### src/rtl/interboard_receiver.sv
// interboard_receiver: receive side of the 4-phase Request/Ack board link.
// Rebuilds 2-beat frames (header, payload) into one message for the game controller.
//
// Ports:
//   clk                 system clock
//   rst                 asynchronous reset, active low
//   Request_in          peer request, asynchronous to clk
//   inter_data_in[5:0]  peer beat; bit5=1 header (type in [2:0]), bit5=0 payload (number in [4:0])
//   Ack_out             acknowledge back to the peer
//   interboard_en       1-cycle pulse: a complete message is valid
//   interboard_msg_type message type, held until the next message
//   interboard_number   message number, held until the next message
//   interboard_rst      1-cycle pulse with interboard_en when the type is RST_TYPE
//   frame_error         1-cycle pulse on a framing violation or payload timeout
//   busy                high whenever the FSM is not idle
module interboard_receiver #(
    parameter int         SYNC_STAGES    = 2,
    parameter int         TIMEOUT_CYCLES = 1000000,
    parameter logic [2:0] RST_TYPE       = 3'd7
) (
    input  logic       clk,
    input  logic       rst,
    input  logic       Request_in,
    input  logic [5:0] inter_data_in,
    output logic       Ack_out,
    output logic       interboard_en,
    output logic [2:0] interboard_msg_type,
    output logic [4:0] interboard_number,
    output logic       interboard_rst,
    output logic       frame_error,
    output logic       busy
);

    localparam int TW = $clog2(TIMEOUT_CYCLES + 1);
    localparam logic [TW-1:0] T_LAST = TW'(TIMEOUT_CYCLES - 1);
    localparam logic [TW-1:0] T_SAT  = TW'(TIMEOUT_CYCLES);

    typedef enum logic [1:0] {
        IDLE,
        HDR_ACK,
        WAIT_PAY,
        PAY_ACK
    } state_t;

    state_t                 state_q, state_d;
    logic [SYNC_STAGES-1:0] sync_q, sync_d;
    logic [TW-1:0]          timer_q, timer_d;
    logic [2:0]             type_lat_q, type_lat_d;
    logic [2:0]             msg_type_q, msg_type_d;
    logic [4:0]             number_q, number_d;
    logic                   ack_q, ack_d;
    logic                   en_q, en_d;
    logic                   irst_q, irst_d;
    logic                   ferr_q, ferr_d;
    logic                   req_s;
    logic                   is_hdr;

    assign req_s  = sync_q[SYNC_STAGES-1];
    assign is_hdr = inter_data_in[5];
    assign sync_d = {sync_q[SYNC_STAGES-2:0], Request_in};

    always_comb begin
        state_d    = state_q;
        timer_d    = timer_q;
        type_lat_d = type_lat_q;
        msg_type_d = msg_type_q;
        number_d   = number_q;
        ack_d      = ack_q;
        en_d       = 1'b0;
        irst_d     = 1'b0;
        ferr_d     = 1'b0;
        unique case (state_q)
            IDLE: begin
                if (req_s) begin
                    ack_d = 1'b1;
                    if (is_hdr) begin
                        type_lat_d = inter_data_in[2:0];
                        state_d    = HDR_ACK;
                    end else begin
                        // orphan payload: still complete the handshake
                        ferr_d  = 1'b1;
                        state_d = PAY_ACK;
                    end
                end
            end
            HDR_ACK: begin
                if (!req_s) begin
                    ack_d   = 1'b0;
                    timer_d = '0;
                    state_d = WAIT_PAY;
                end
            end
            WAIT_PAY: begin
                timer_d = (timer_q == T_SAT) ? timer_q : timer_q + 1'b1;
                // a request seen on the timeout cycle takes priority
                if (req_s) begin
                    ack_d = 1'b1;
                    if (is_hdr) begin
                        ferr_d     = 1'b1;
                        type_lat_d = inter_data_in[2:0];
                        state_d    = HDR_ACK;
                    end else begin
                        msg_type_d = type_lat_q;
                        number_d   = inter_data_in[4:0];
                        en_d       = 1'b1;
                        irst_d     = (type_lat_q == RST_TYPE);
                        state_d    = PAY_ACK;
                    end
                end else if (timer_q >= T_LAST) begin
                    ferr_d  = 1'b1;
                    state_d = IDLE;
                end
            end
            PAY_ACK: begin
                if (!req_s) begin
                    ack_d   = 1'b0;
                    state_d = IDLE;
                end
            end
            default: state_d = IDLE;
        endcase
    end

    always_ff @(posedge clk or negedge rst) begin
        if (!rst) begin
            state_q    <= IDLE;
            sync_q     <= '0;
            timer_q    <= '0;
            type_lat_q <= '0;
            msg_type_q <= '0;
            number_q   <= '0;
            ack_q      <= 1'b0;
            en_q       <= 1'b0;
            irst_q     <= 1'b0;
            ferr_q     <= 1'b0;
        end else begin
            state_q    <= state_d;
            sync_q     <= sync_d;
            timer_q    <= timer_d;
            type_lat_q <= type_lat_d;
            msg_type_q <= msg_type_d;
            number_q   <= number_d;
            ack_q      <= ack_d;
            en_q       <= en_d;
            irst_q     <= irst_d;
            ferr_q     <= ferr_d;
        end
    end

    assign Ack_out             = ack_q;
    assign interboard_en       = en_q;
    assign interboard_msg_type = msg_type_q;
    assign interboard_number   = number_q;
    assign interboard_rst      = irst_q;
    assign frame_error         = ferr_q;
    assign busy                = (state_q != IDLE);

endmodule

### config.mk
export PLATFORM = asap7
export DESIGN_NAME = interboard_receiver
export DESIGN_NICKNAME = d
export VERILOG_FILES = /design/src/rtl/interboard_receiver.sv
export SDC_FILE = /design/constraint.sdc
export NUM_CORES = 1
export LEC_CHECK = 0
export CAP_MARGIN = 20
export CORE_UTILIZATION = 50
export CORNER = BC
export CTS_BUF_LIST = BUFx16f_ASAP7_75t_R
export DETAILED_ROUTE_END_ITERATION = 6
export DONT_BUFFER_PORTS = 1
export PLACE_DENSITY = 0.74
export RECOVER_POWER = 25
export SLEW_MARGIN = 40
export SYNTH_ARGS = -nofsm -noshare
export SYNTH_HDL_FRONTEND = slang
export SYNTH_SLANG_ARGS = --single-unit
### constraint.sdc
# times in ps, capacitances in fF
create_clock -name clk -period 365 [get_ports clk]
set_clock_uncertainty 15 [all_clocks]
set_input_delay 73 -clock clk [delete_from_list [all_inputs] [get_ports clk]]
set_output_delay 73 -clock clk [all_outputs]
set_load 5 [all_outputs]
* Word-level counts from Yosys, hierarchy flattened
Index checks and enable logic that the tools add are counted.
** Storage, ports and cells
- Register bits after elaboration :: 39
- Bits of input ports :: 9
- Output and inout port bits :: 13
- Logic and storage cells :: 58
** Cells by class
- Add/subtract/negate cells :: 1
- Magnitude comparators :: 1
- Equality and inequality tests :: 12
- Multiplexer cells :: 23
- Bitwise operators :: 1
- Reduce and logical (&&, ||, !) cells :: 10
** Operators with widths (number)
- $mux 20 :: 2
- $pmux 20 s2 :: 1
- $add 20x1->20 const B :: 1
- $eq 20x20->1 const B :: 1
- $ge 20x20->1 const B :: 1
- $mux 2 :: 6
- $mux 1 :: 11
- $ne 2x2->1 const B :: 5
- $reduce_and 3->1 :: 3
- $pmux 2 s4 :: 1
- $eq 2x2->1 const B :: 2
- $pmux 1 s2 :: 2
- $reduce_and 4->1 :: 1
- $reduce_bool 2->1 :: 2
- $reduce_or 2->1 :: 2
- $eq 3x3->1 const B :: 1
- $ne 3x3->1 const B :: 1
- $eq 2x1->1 const B :: 1
- $logic_not 2->1 :: 1
- $ne 2x1->1 const B :: 1
- $reduce_and 2->1 :: 1
- $not 1->1 :: 1

* Longest topological paths before layout
Gate-level depths: netlist of the first run.
- Word-level depth :: 4
- Mapped depth :: 7
- Gate-level depth less buffers :: 6

* Worst setup path after synthesis of the first run
OpenSTA, ideal clock, no wires.
- Path kind :: flip-flop to flip-flop
- From :: reg timer_q[0]
- To :: reg timer_q[18]
- Library setup time :: 14.6 ps
- Arrival time :: 180.8 ps
- Data required time :: 335.4 ps
- Path slack :: 154.6 ps
- Cell stages (with the launch flop) :: 7
- Buffers on the path :: 1
- Clock period less this slack :: 210.4 ps
- Cells stage by stage :: DFFASRHQNx1 BUFx6f OR4x1 OR3x1 NOR2x1 AND5x1 AO21x2
** On the way
- Word-level cells in the longest chain between the ends :: 3
- Elaborated cells between the ends (all ways) :: 6
- Classes of those cells :: add/sub (1); eq/ne (2); mux (2); reduce/logical (1)
** Ends and longest elaborated chain
- start, declared :: line 47 : logic [TW-1:0] timer_q, timer_d;
- start signal, assigned :: line 139 : timer_q <= timer_d;
- $add 20x1->20 / $eq 20x20->1 (equally long branches) :: line 94 : timer_d = (timer_q == T_SAT) ? timer_q : timer_q + 1'b1;
- $mux 20 / $ne 2x2->1 (equally long branches)
- $pmux 20 s2 / $reduce_and 3->1 (equally long branches)
Parallel ways exist; a longest one is shown, timed or not. The select of a mux whose other input is x is not followed.
A chain may end at the register's enable or synchronous reset.

* Worst setup path after layout of the first run
- From :: reg state_q[0]
- To :: reg number_q[3], in the netlist interboard_number[3]
** On the way
- Word-level cells in the longest chain between the ends :: 2
** Ends and longest elaborated chain
- start, declared :: line 45 : state_t state_q, state_d;
- start signal, assigned :: line 137 : state_q <= state_d;
- $eq 2x2->1 :: line 72 : unique case (state_q)
- $reduce_and 3->1 (no source line)
- end signal, assigned :: line 142 : number_q <= number_d;
- end, declared :: line 50 : logic [4:0] number_q, number_d;
No other way between the ends.

==> impl_metrics.ini, run 1 <==
[status]
status = finished, final reports clean

[final_layout]
instances_no_fill = 318
layout.nets = 268
nFillCells = 322
drive_above_1_share = 0.150
area_growth_pct = 12.9
seq_area_sq_um = 14.8
multi_input_area_sq_um = 14.1
diodes = 0
design_area_sq_um = 35.8

[cts]
cts_buffer_depth = 2
cts_resized = 0
ctsHoldBuffers = 0
clk_latency_ps = 32
cts_tree = built
cts_inserted_buffers = 5
cts_post_setup_buffers_inserted = 0
cts_sinks = 39
cts_root_buf = BUFx16f
htreeDepth = 2
clkTransAtPathRegs_ps = 9

[global_routing]
grt_overflow = 0
grt_use_total = 0.0680
grt_pass1_wl_um = 873
grt_max_degree = 40
grt_pass1_vias = 1893

[timing]
tns_ps = 0
finalMaxSlewViolations = 0
worst_slew_margin_rel = 0.751
max_freq_mhz = 4220
tightest_slew_ps = 79.6
rsz0062_at_grt = false
fin_crit_sh = 0.649
setup_viol = 0
finalCriticalPeriod_ps = 237
hold_viol = 0

[floorplanning]
ios = 22
dieWidth_um = 9.96
die_area_sq_um = 99.1
core-area_sq_um = 61.7
fp-row-count = 29
die_y_um = 9.96
initial_core_util = 0.513

[pwr]
p_leak_nw = 16.1
ir_drop_mv = 3.06
p_per_area_mw_per_mm2 = 12700

[setup_path]
slowest_delay_ps = 64
cp.buffers_inverters = 1
crit_family = simple AND/OR/NAND/NOR gates
crit_fanout = 12
r2r_start = state_q[0]
worstPathArrival_ps = 239
crit_end = interboard_number[3]
reg2reg_depth = 5
critPathLaunch = state_q[0]
critPathLaunchType = register
required_ps = 367
critPathCaptureType = register
cp_num_cells = 5
reg2reg_slack_ps = 128
worstSetupPathType = reg2reg
crit_slowest_cell = DFFASRHQNx1
worstPathCellList = NAND2x1, OR3x1, INVx1, AND2x2, AO21x1
r2r-end = interboard_number[3]

[yosys]
synth_top_area_share = 0.467
synthTopCellsByArea = DFFASRHQNx1 47%, AO21x1 5.5%, INVx1 5.1%
async_flop_share = 1.00
ys_types = 30
avgSynthCellArea_sq_um = 0.140
yosys_warnings = 1
synth-main-ff-cell = DFFASRHQNx1
yosysTopAreaCell = DFFASRHQNx1
ys_ff_latch = 39
synth_common_cells = 39 x DFFASRHQNx1, 37 x INVx1, 20 x AO21x1
yosysMostFrequentCell = DFFASRHQNx1
syn_area_sq_um = 31.7
seq_area_frac_synth = 0.467
syn-instance-count = 226

[route]
drc_errors = 0
avgViaCountPerCell = 6.59
drt_iter0_markers = 62
dr.pass1.iters = 4
vias = 2097
finalWirelength_um = 527
ant_nets = 0
wire_per_inst_um = 1.66

[placed_design]
dp_hpwl_um = 373
numPlacedInstances = 310
place_congestion = 0.543
postPlaceCellArea_sq_um = 33.9
port-buffer-count = 0

[flow_run]
maxCapViolCount = 0

[worst_hold_path]
holdCritPathClass = in2async
area by class of cell:
type	instances	area share
tie	39	0.0477
clock inverter	3	0.00653
clock buffer	5	0.0449
multi-input combinational	137	0.395
tap	58	0.0473
sequential	39	0.414
inverter	37	0.0453
metal layers:
metal | global-route usage | up-vias | routed length, um
M6 | 0 | 0 | 0
M2 | 0.156 | 1176 | 203
M1 | - | 807 | -
M5 | 0.0255 | 0 | 23
M4 | 0.0227 | 21 | 48
M3 | 0.129 | 93 | 251
M7 | 0 | - | 0
state kept, by name (all words and copies together), names as in the netlist:
| register | flops |
|---|---|
| Ack_out | 1 |
| frame_error | 1 |
| interboard_en | 1 |
| interboard_msg_type | 3 |
| interboard_number | 5 |
| interboard_rst | 1 |
| state_q | 2 |
| sync_q | 2 |
| timer_q | 20 |
| type_lat_q | 3 |
power by group:
| part | total (mW) | switching [mW] | internal, mW | leakage, nW |
|---|---|---|---|---|
| Clock | 0.200 | 0.0708 | 0.129 | 1.79 |
| Combinational | 0.0924 | 0.0594 | 0.0330 | 10.1 |
| Sequential | 0.161 | 0.0189 | 0.142 | 4.21 |
layout by cell type (no fill, tap or decap):
cell type,netlist,layout
BUFx16f,0,5
OR4x1,15,15
AO32x1,2,2
AND5x1,3,3
INVx2,0,1
INVx4,0,2
OAI22x1,2,2
AND3x1,9,9
NOR3x1,1,1
NAND2x1,9,9
OA21x2,9,9
OAI21x1,6,6
OR2x2,5,5
AO21x2,1,1
AO221x1,2,2
OR3x1,13,13
DFFASRHQNx1,39,39
AND2x2,11,11
TIEHIx1,1,39
MAJx2,1,1
AOI22x1,3,3
NOR2x1,9,9
OA31x2,2,2
AND4x1,3,3
AOI211x1,1,1
AO21x1,20,20
AOI21x1,4,4
OR5x1,4,4
AO31x2,2,2
INVx1,37,37
worst reg2reg max path: cells and delay by family (launching register included):
| kind | cells | stage delay (ps) |
|---|---|---|
| AOI/OAI and AO/OA | 1 | 12 |
| buffers and inverters | 1 | 39 |
| DFF | 1 | 64 |
| and+or+nand+nor | 3 | 93 |
per-stage QoR:
step | power, mW | setup slack, ps | util | hold WS (ps)
floorplan | 0.257 | 155 | - | 15.8
global placement | 0.254 | 131 | 0.549 | 16.2
detailed placement | 0.255 | 130 | 0.549 | 16.2
CTS | 0.455 | 128 | 0.579 | 7.55
global route | 0.465 | 119 | 0.579 | 6.94
finish | 0.453 | 128 | 0.579 | 7.25
how the worst min path moves through the flow:
stage                        endpoint  slack (ps)  depth (start not counted)
after floorplan             sync_q[1]          16                          1
after global placement      sync_q[1]          16                          1
after detailed placement    sync_q[1]          16                          1
after CTS                 timer_q[10]           8                          0
after global routing      timer_q[10]           7                          0
final                      timer_q[8]           7                          0
kinds of logic (layout without fill, tap and decap cells):
logic type      count (synthesis)  count (layout)  share of synthesized area
other cells                     1              39                    0.00138
compound gates                 54              54                      0.198
buf+inv                        49              45                     0.0857
fa+ha+maj                       1               1                    0.00415
flops                          39              39                      0.467
simple gates                   82              82                      0.244
(Power assumes the default switching activity.)
==> inputs of run 2 (changes only) <==
--- a/config.mk
+++ b/config.mk
@@ -11,7 +11,7 @@
 export CTS_BUF_LIST = BUFx16f_ASAP7_75t_R
 export DETAILED_ROUTE_END_ITERATION = 6
 export DONT_BUFFER_PORTS = 1
-export PLACE_DENSITY = 0.74
+export PLACE_DENSITY = 0.76
 export RECOVER_POWER = 25
 export SLEW_MARGIN = 40
 export SYNTH_ARGS = -nofsm -noshare
==> constraint.sdc (replaced) <==
# times in ps, capacitances in fF
create_clock -name clk -period 195 [get_ports clk]
set_clock_uncertainty 15 [all_clocks]
set_input_delay 39 -clock clk [delete_from_list [all_inputs] [get_ports clk]]
set_output_delay 39 -clock clk [all_outputs]
set_load 5 [all_outputs]
==> run 2 against run 1 <==
Flip-flop and latch count is the same. Clock power grew 88%. Power is 99% higher. First-iteration DRC count fell by 34%. Sequential share of layout area fell by 5.8 points. Wire length rose by 28%. Critical path type unchanged. The flow now finishes with violations (setup timing). Die area unchanged. Global-route usage grew 1.7 points. Critical endpoint is now timer_q[18]. Core utilization is 9.5 points higher. Combinational power increased to 2.5 times the previous value. Sequential power is 81% higher.
==> impl_metrics.ini, run 2 (synthesis gave the netlist of run 1 again) <==
[route]
drc_errors = 0
drt_iter0_markers = 41
avgViaCountPerCell = 6.55
finalWirelength_um = 674
ant_nets = 0
dr.pass1.iters = 4
wire_per_inst_um = 1.78
vias = 2475

[worst_hold_path]
min_from = Request_in
holdPathStages = 2
holdCritPathClass = in2reg
min_to = sync_q[0]

[timing]
worst_slew_margin_rel = 0.604
finalMaxSlewViolations = 0
max_freq_mhz = 4750
setup_slack_ps = -15.5
rsz0062_at_grt = true
tightest_slew_ps = 127
setup_viol = 21
tns_ps = -161
hold_viol = 0
finalCriticalPeriod_ps = 210
fin_crit_sh = 1.08

[status]
status = complete, but fails checks
failed_checks = setup timing

[cts]
cts_root_buf = BUFx16f
cts_inserted_buffers = 5
cts_tree = built
clkTransAtPathRegs_ps = 9
htreeDepth = 2
cts_buffer_depth = 2
clk_latency_ps = 32
cts_sinks = 39

[final_layout]
largest_reg_flops = 20
layout.nets = 328
final_common_cell = BUFx3
area_growth_pct = 31.5
seq_area_sq_um = 14.8
instances_no_fill = 378
drive_above_1_share = 0.334
multi_input_area_sq_um = 14.7
top_register = timer_q
layout_common_cells = 51 x BUFx3, 39 x DFFASRHQNx1, 39 x TIEHIx1, 35 x INVx1, 20 x AO21x1
nFillCells = 277
diodes = 0
design_area_sq_um = 41.6

[pwr]
p_leak_nw = 24.3
power_uw = 901
p_per_area_mw_per_mm2 = 21700
ir_drop_mv = 8.70

[placed_design]
postPlaceCellArea_sq_um = 37.8
numPlacedInstances = 351
port-buffer-count = 0
dp_hpwl_um = 463
place_congestion = 0.514
place_ws_ps = -12.3

[global_routing]
grt_overflow = 0
grt_use_total = 0.0848
grt_pass1_wl_mm = 1.08
grt_max_degree = 40
grt_pass1_vias = 2351

[setup_path]
worstPathArrival_ps = 212
reg2reg_slack_ps = -15
critPathCaptureType = register
required_ps = 196
crit_fanout = 5
critPathLaunchType = register
reg2reg_depth = 5
worstSetupPathType = reg2reg
r2r-end = timer_q[18]
r2r_start = timer_q[3]

[floorplanning]
initial_core_util = 0.513
die_y_um = 9.96
ios = 22
fp-row-count = 29
die_area_sq_um = 99.1
core-area_sq_um = 61.7
dieWidth_um = 9.96

[flow_run]
maxCapViolCount = 0
-- run 2: how the worst max path moves through the flow --
stage | end | depth (start not counted) | slack (ps) | startpoint
6_report | timer_q[18] | 5 | -15 | timer_q[3]
5_1_grt | timer_q[15] | 5 | -19 | timer_q[3]
4_1_cts | timer_q[15] | 5 | -14 | timer_q[3]
3_5_place_dp | timer_q[15] | 5 | -12 | timer_q[3]
3_3_place_gp | timer_q[15] | 5 | -11 | timer_q[3]
2_1_floorplan | timer_q[15] | 6 | -10 | timer_q[1]
-- run 2: final cells by class --
class | instances | area share
flip-flops and latches | 39 | 0.355
repair buffers | 59 | 0.126
clock buffers | 5 | 0.0385
multi-input cells | 138 | 0.353
inverters | 37 | 0.0396
tie cells | 39 | 0.0410
clock inverters | 3 | 0.00561
well taps | 58 | 0.0406
-- run 2: metal layers --
layer,up-vias,routed length [um],GRT usage
M2,1374,235,0.182
M1,930,-,-
M6,0,0,0
M3,146,360,0.187
M5,0,24,0.0190
M7,-,0,0
M4,25,53,0.0199
-- run 2: timing repair --
action	4_1_cts	5_1_grt
pin swaps	9	14
endpoints found under the hold margin	42	0
setup endpoints to repair	23	22
resized for setup	3	2
setup buffers	6	7
cloned	1	0
hold buffers	5	0
-- run 2: worst max-delay path: stages (launching register included) --
cell and delay, ps:
DFFASRHQNx1 52, OR4x1 35, OR3x2 33, NOR2x2 13, AND5x1 31, AO21x2 13
-- run 2: stage by stage --
| stage | hold slack [ps] | utilization |
|---|---|---|
| after global placement | 7.72 | 0.612 |
| after global routing | 2.83 | 0.674 |
| after detailed placement | 7.97 | 0.612 |
| after CTS | 3.28 | 0.663 |
| final | 3.33 | 0.674 |
| after floorplan | 7.10 | - |
-- run 2: where the power goes --
part | total [mW] | internal, mW | switching [mW]
clock network | 0.375 | 0.241 | 0.134
logic | 0.235 | 0.0957 | 0.140
registers | 0.291 | 0.265 | 0.0253
total | 0.901 | 0.603 | 0.299
==> inputs of run 3 (changes only) <==
--- a/config.mk
+++ b/config.mk
@@ -5,6 +5,7 @@
 export SDC_FILE = /design/constraint.sdc
 export NUM_CORES = 1
 export LEC_CHECK = 0
+export ABC_AREA = 1
 export CAP_MARGIN = 20
 export CORE_UTILIZATION = 50
 export CORNER = BC
==> run 3 against run 2 <==
The flow still finishes with violations (setup timing). Wire length decreased by 4.7%. Critical path depth rose by 3. Core utilization down 2.1 points. Sequential share of layout area shrank 4.0 points. Synthesized area up 18%. Register-to-register slack improved by 13 ps. Maximum frequency up 6.3%. Non-clock buffer count is 8 higher. Combinational power rose by 46%. Final cell count is 12% higher. Critical path type unchanged. Largest power group unchanged.
==> impl_metrics.ini, run 3 <==
[status]
status = complete, but fails checks
failed_checks = setup timing

[global_routing]
grt_max_degree = 40
grt_overflow = 0
grt_pass1_vias = 2346
grt_use_total = 0.0759
grt_pass1_wl_mm = 1.09

[setup_path]
r2r-end = state_q[1]
crit_slowest_cell = DFFASRHQNx1
worstPathArrival_ps = 200
r2r_start = timer_q[2]
crit_fanout = 4
cp.buffers_inverters = 2
slowest_delay_ps = 52
required_ps = 197
critPathLaunchType = register
worstSetupPathType = reg2reg
cpMostUsedCell = BUFx3
reg2reg_depth = 8
reg2reg_slack_ps = -3
worstPathCellList = BUFx3, BUFx3, NOR3x1, NAND3x1, NOR2x1, OAI21x1, NAND2x1, AOI21x1
critPathCaptureType = register
crit_family = simple AND/OR/NAND/NOR gates

[route]
finalWirelength_um = 642
wire_per_inst_um = 1.51
dr.pass1.iters = 3
vias = 2498
ant_nets = 0
drc_errors = 0
avgViaCountPerCell = 5.88
drt_iter0_markers = 46

[yosys]
yosysTopAreaCell = DFFASRHQNx1
syn_area_sq_um = 37.4
ys_types = 28
synth-compound-area-share = 0.148
synth-main-ff-cell = DFFASRHQNx1
synth_fa_ha_area_frac = 0
yosysMostFrequentCell = DFFASRHQNx1
ys_ff_latch = 39
yosys.area_share.simple = 0.304
async_flop_share = 1.00
synth_comb_area_leader = simple AND/OR/NAND/NOR gates
synth_top_area_share = 0.396
synth_xor_area_frac = 0.0429
seq_area_frac_synth = 0.396
yosys_warnings = 1
syn-instance-count = 267
synthTopCellsByArea = DFFASRHQNx1 40%, NAND2x1 7.5%, NOR2x1 7.5%
synth_common_cells = 39 x DFFASRHQNx1, 33 x INVx1, 32 x NAND2x1, 32 x NOR2x1, 14 x AND3x1
avgSynthCellArea_sq_um = 0.140

[final_layout]
area_growth_pct = 25.6
final_common_cell = BUFx3
largest_reg_flops = 20
layout.nets = 371
diodes = 0
utilization = 0.653
drive_above_1_share = 0.328
top_register = timer_q
layout_common_cells = 58 x BUFx3, 39 x DFFASRHQNx1, 39 x TIEHIx1, 34 x INVx1, 31 x NAND2x1

[timing]
rsz0062_at_grt = true
hold_viol = 0
finalMaxSlewViolations = 0
tightest_slew_ps = 130
fin_crit_sh = 1.01
worst_slew_margin_rel = 0.593
max_freq_mhz = 5050
setup_viol = 10
tns_ps = -7.36
finalCriticalPeriod_ps = 198
setup_slack_ps = -2.92

[floorplanning]
initial_core_util = 0.520
die_area_sq_um = 113
dieWidth_um = 10.6
ios = 22
die_y_um = 10.6
core-area_sq_um = 71.9
fp-row-count = 31

[worst_hold_path]
holdCritPathClass = in2reg
min_from = inter_data_in[5]
holdPathStages = 2
min_to = interboard_en

[cts]
cts_inserted_buffers = 5
cts_sinks = 39
clkTransAtPathRegs_ps = 10
clk_latency_ps = 32
cts_buffer_depth = 2
cts_tree = built
cts_root_buf = BUFx16f
htreeDepth = 2

[placed_design]
port-buffer-count = 0
dp_hpwl_um = 494
place_congestion = 0.527

[pwr]
p_leak_nw = 28.0
p_per_area_mw_per_mm2 = 21500
ir_drop_mv = 7.93

[flow_run]
maxCapViolCount = 0
==> run 3: changes by cell type after synthesis, moves of 8 or more <==
cell | previous run | this run
NAND2x1 | 9 | 32
OR4x1 | 15 | 2
NAND3x1 | 0 | 9
OAI22x1 | 2 | 11
XOR2x2 | 0 | 8
NOR2x1 | 9 | 32
OR3x1 | 13 | 0
==> run 3: cells by family (layout without fill, tap and decap cells) <==
kind of cell	count (synthesis)	count (layout)
AOI/OAI and AO/OA	49	49
xor gates and xnor gates	10	10
buffers and inverters	54	112
DFF	39	39
other	1	39
and+or+nand+nor	114	114
==> run 3: power by group <==
part / internal [mW] / switching (mW) / leakage, nW
clock network: 0.239 / 0.129 / 1.74
logic: 0.152 / 0.192 / 22.1
registers: 0.271 / 0.0253 / 4.16
total: 0.662 / 0.346 / 28.0
==> run 3: what timing repair did <==
item,CTS,global route
gates resized for setup,5,7
pin swaps,7,11
endpoints found under the hold margin,40,0
hold buffers,3,0
setup buffers,11,4
setup endpoints to repair,17,21
==> run 3: area by class of cell <==
| cell class | count | area [sq um] |
|---|---|---|
| clock inverter | 3 | 0.190 |
| clock buffer | 5 | 1.60 |
| timing repair buffer | 67 | 6.17 |
| multi-input combinational | 173 | 18.9 |
| fill | 361 | 24.9 |
| tap | 62 | 1.81 |
| tie | 39 | 1.71 |
| inverter | 37 | 1.76 |
| sequential | 39 | 14.8 |
==> run 3: worst max path at each step <==
stage / start / to / depth (start not counted)
floorplan: timer_q[14] / timer_q[13] / 8
global placement: timer_q[0] / timer_q[17] / 8
detailed placement: timer_q[0] / timer_q[17] / 8
CTS: timer_q[2] / state_q[1] / 8
global route: timer_q[3] / timer_q[17] / 8
finish: timer_q[2] / state_q[1] / 8
==> run 3: metrics by stage <==
stage	setup WS, ps	power, mW	instances	area, sq um	hold slack [ps]
after floorplan	-27.8	0.556	305	39.1	7.10
final	-2.92	1.01	425	46.9	0.605
after global routing	-8.25	1.03	425	46.9	1.74
after CTS	-0.998	0.994	421	46.2	1.42
after global placement	-4.78	0.593	399	43.0	8.51
after detailed placement	-7.28	0.597	399	43.0	8.20
==> run 3: routing by layer <==
layer | track usage | wire length (um) | up-vias
M7 | 0 | 0 | -
M6 | 0 | 0 | 0
M5 | 0.0206 | 25 | 0
M4 | 0.0169 | 49 | 28
M3 | 0.156 | 327 | 108
M2 | 0.176 | 239 | 1370
M1 | - | - | 992
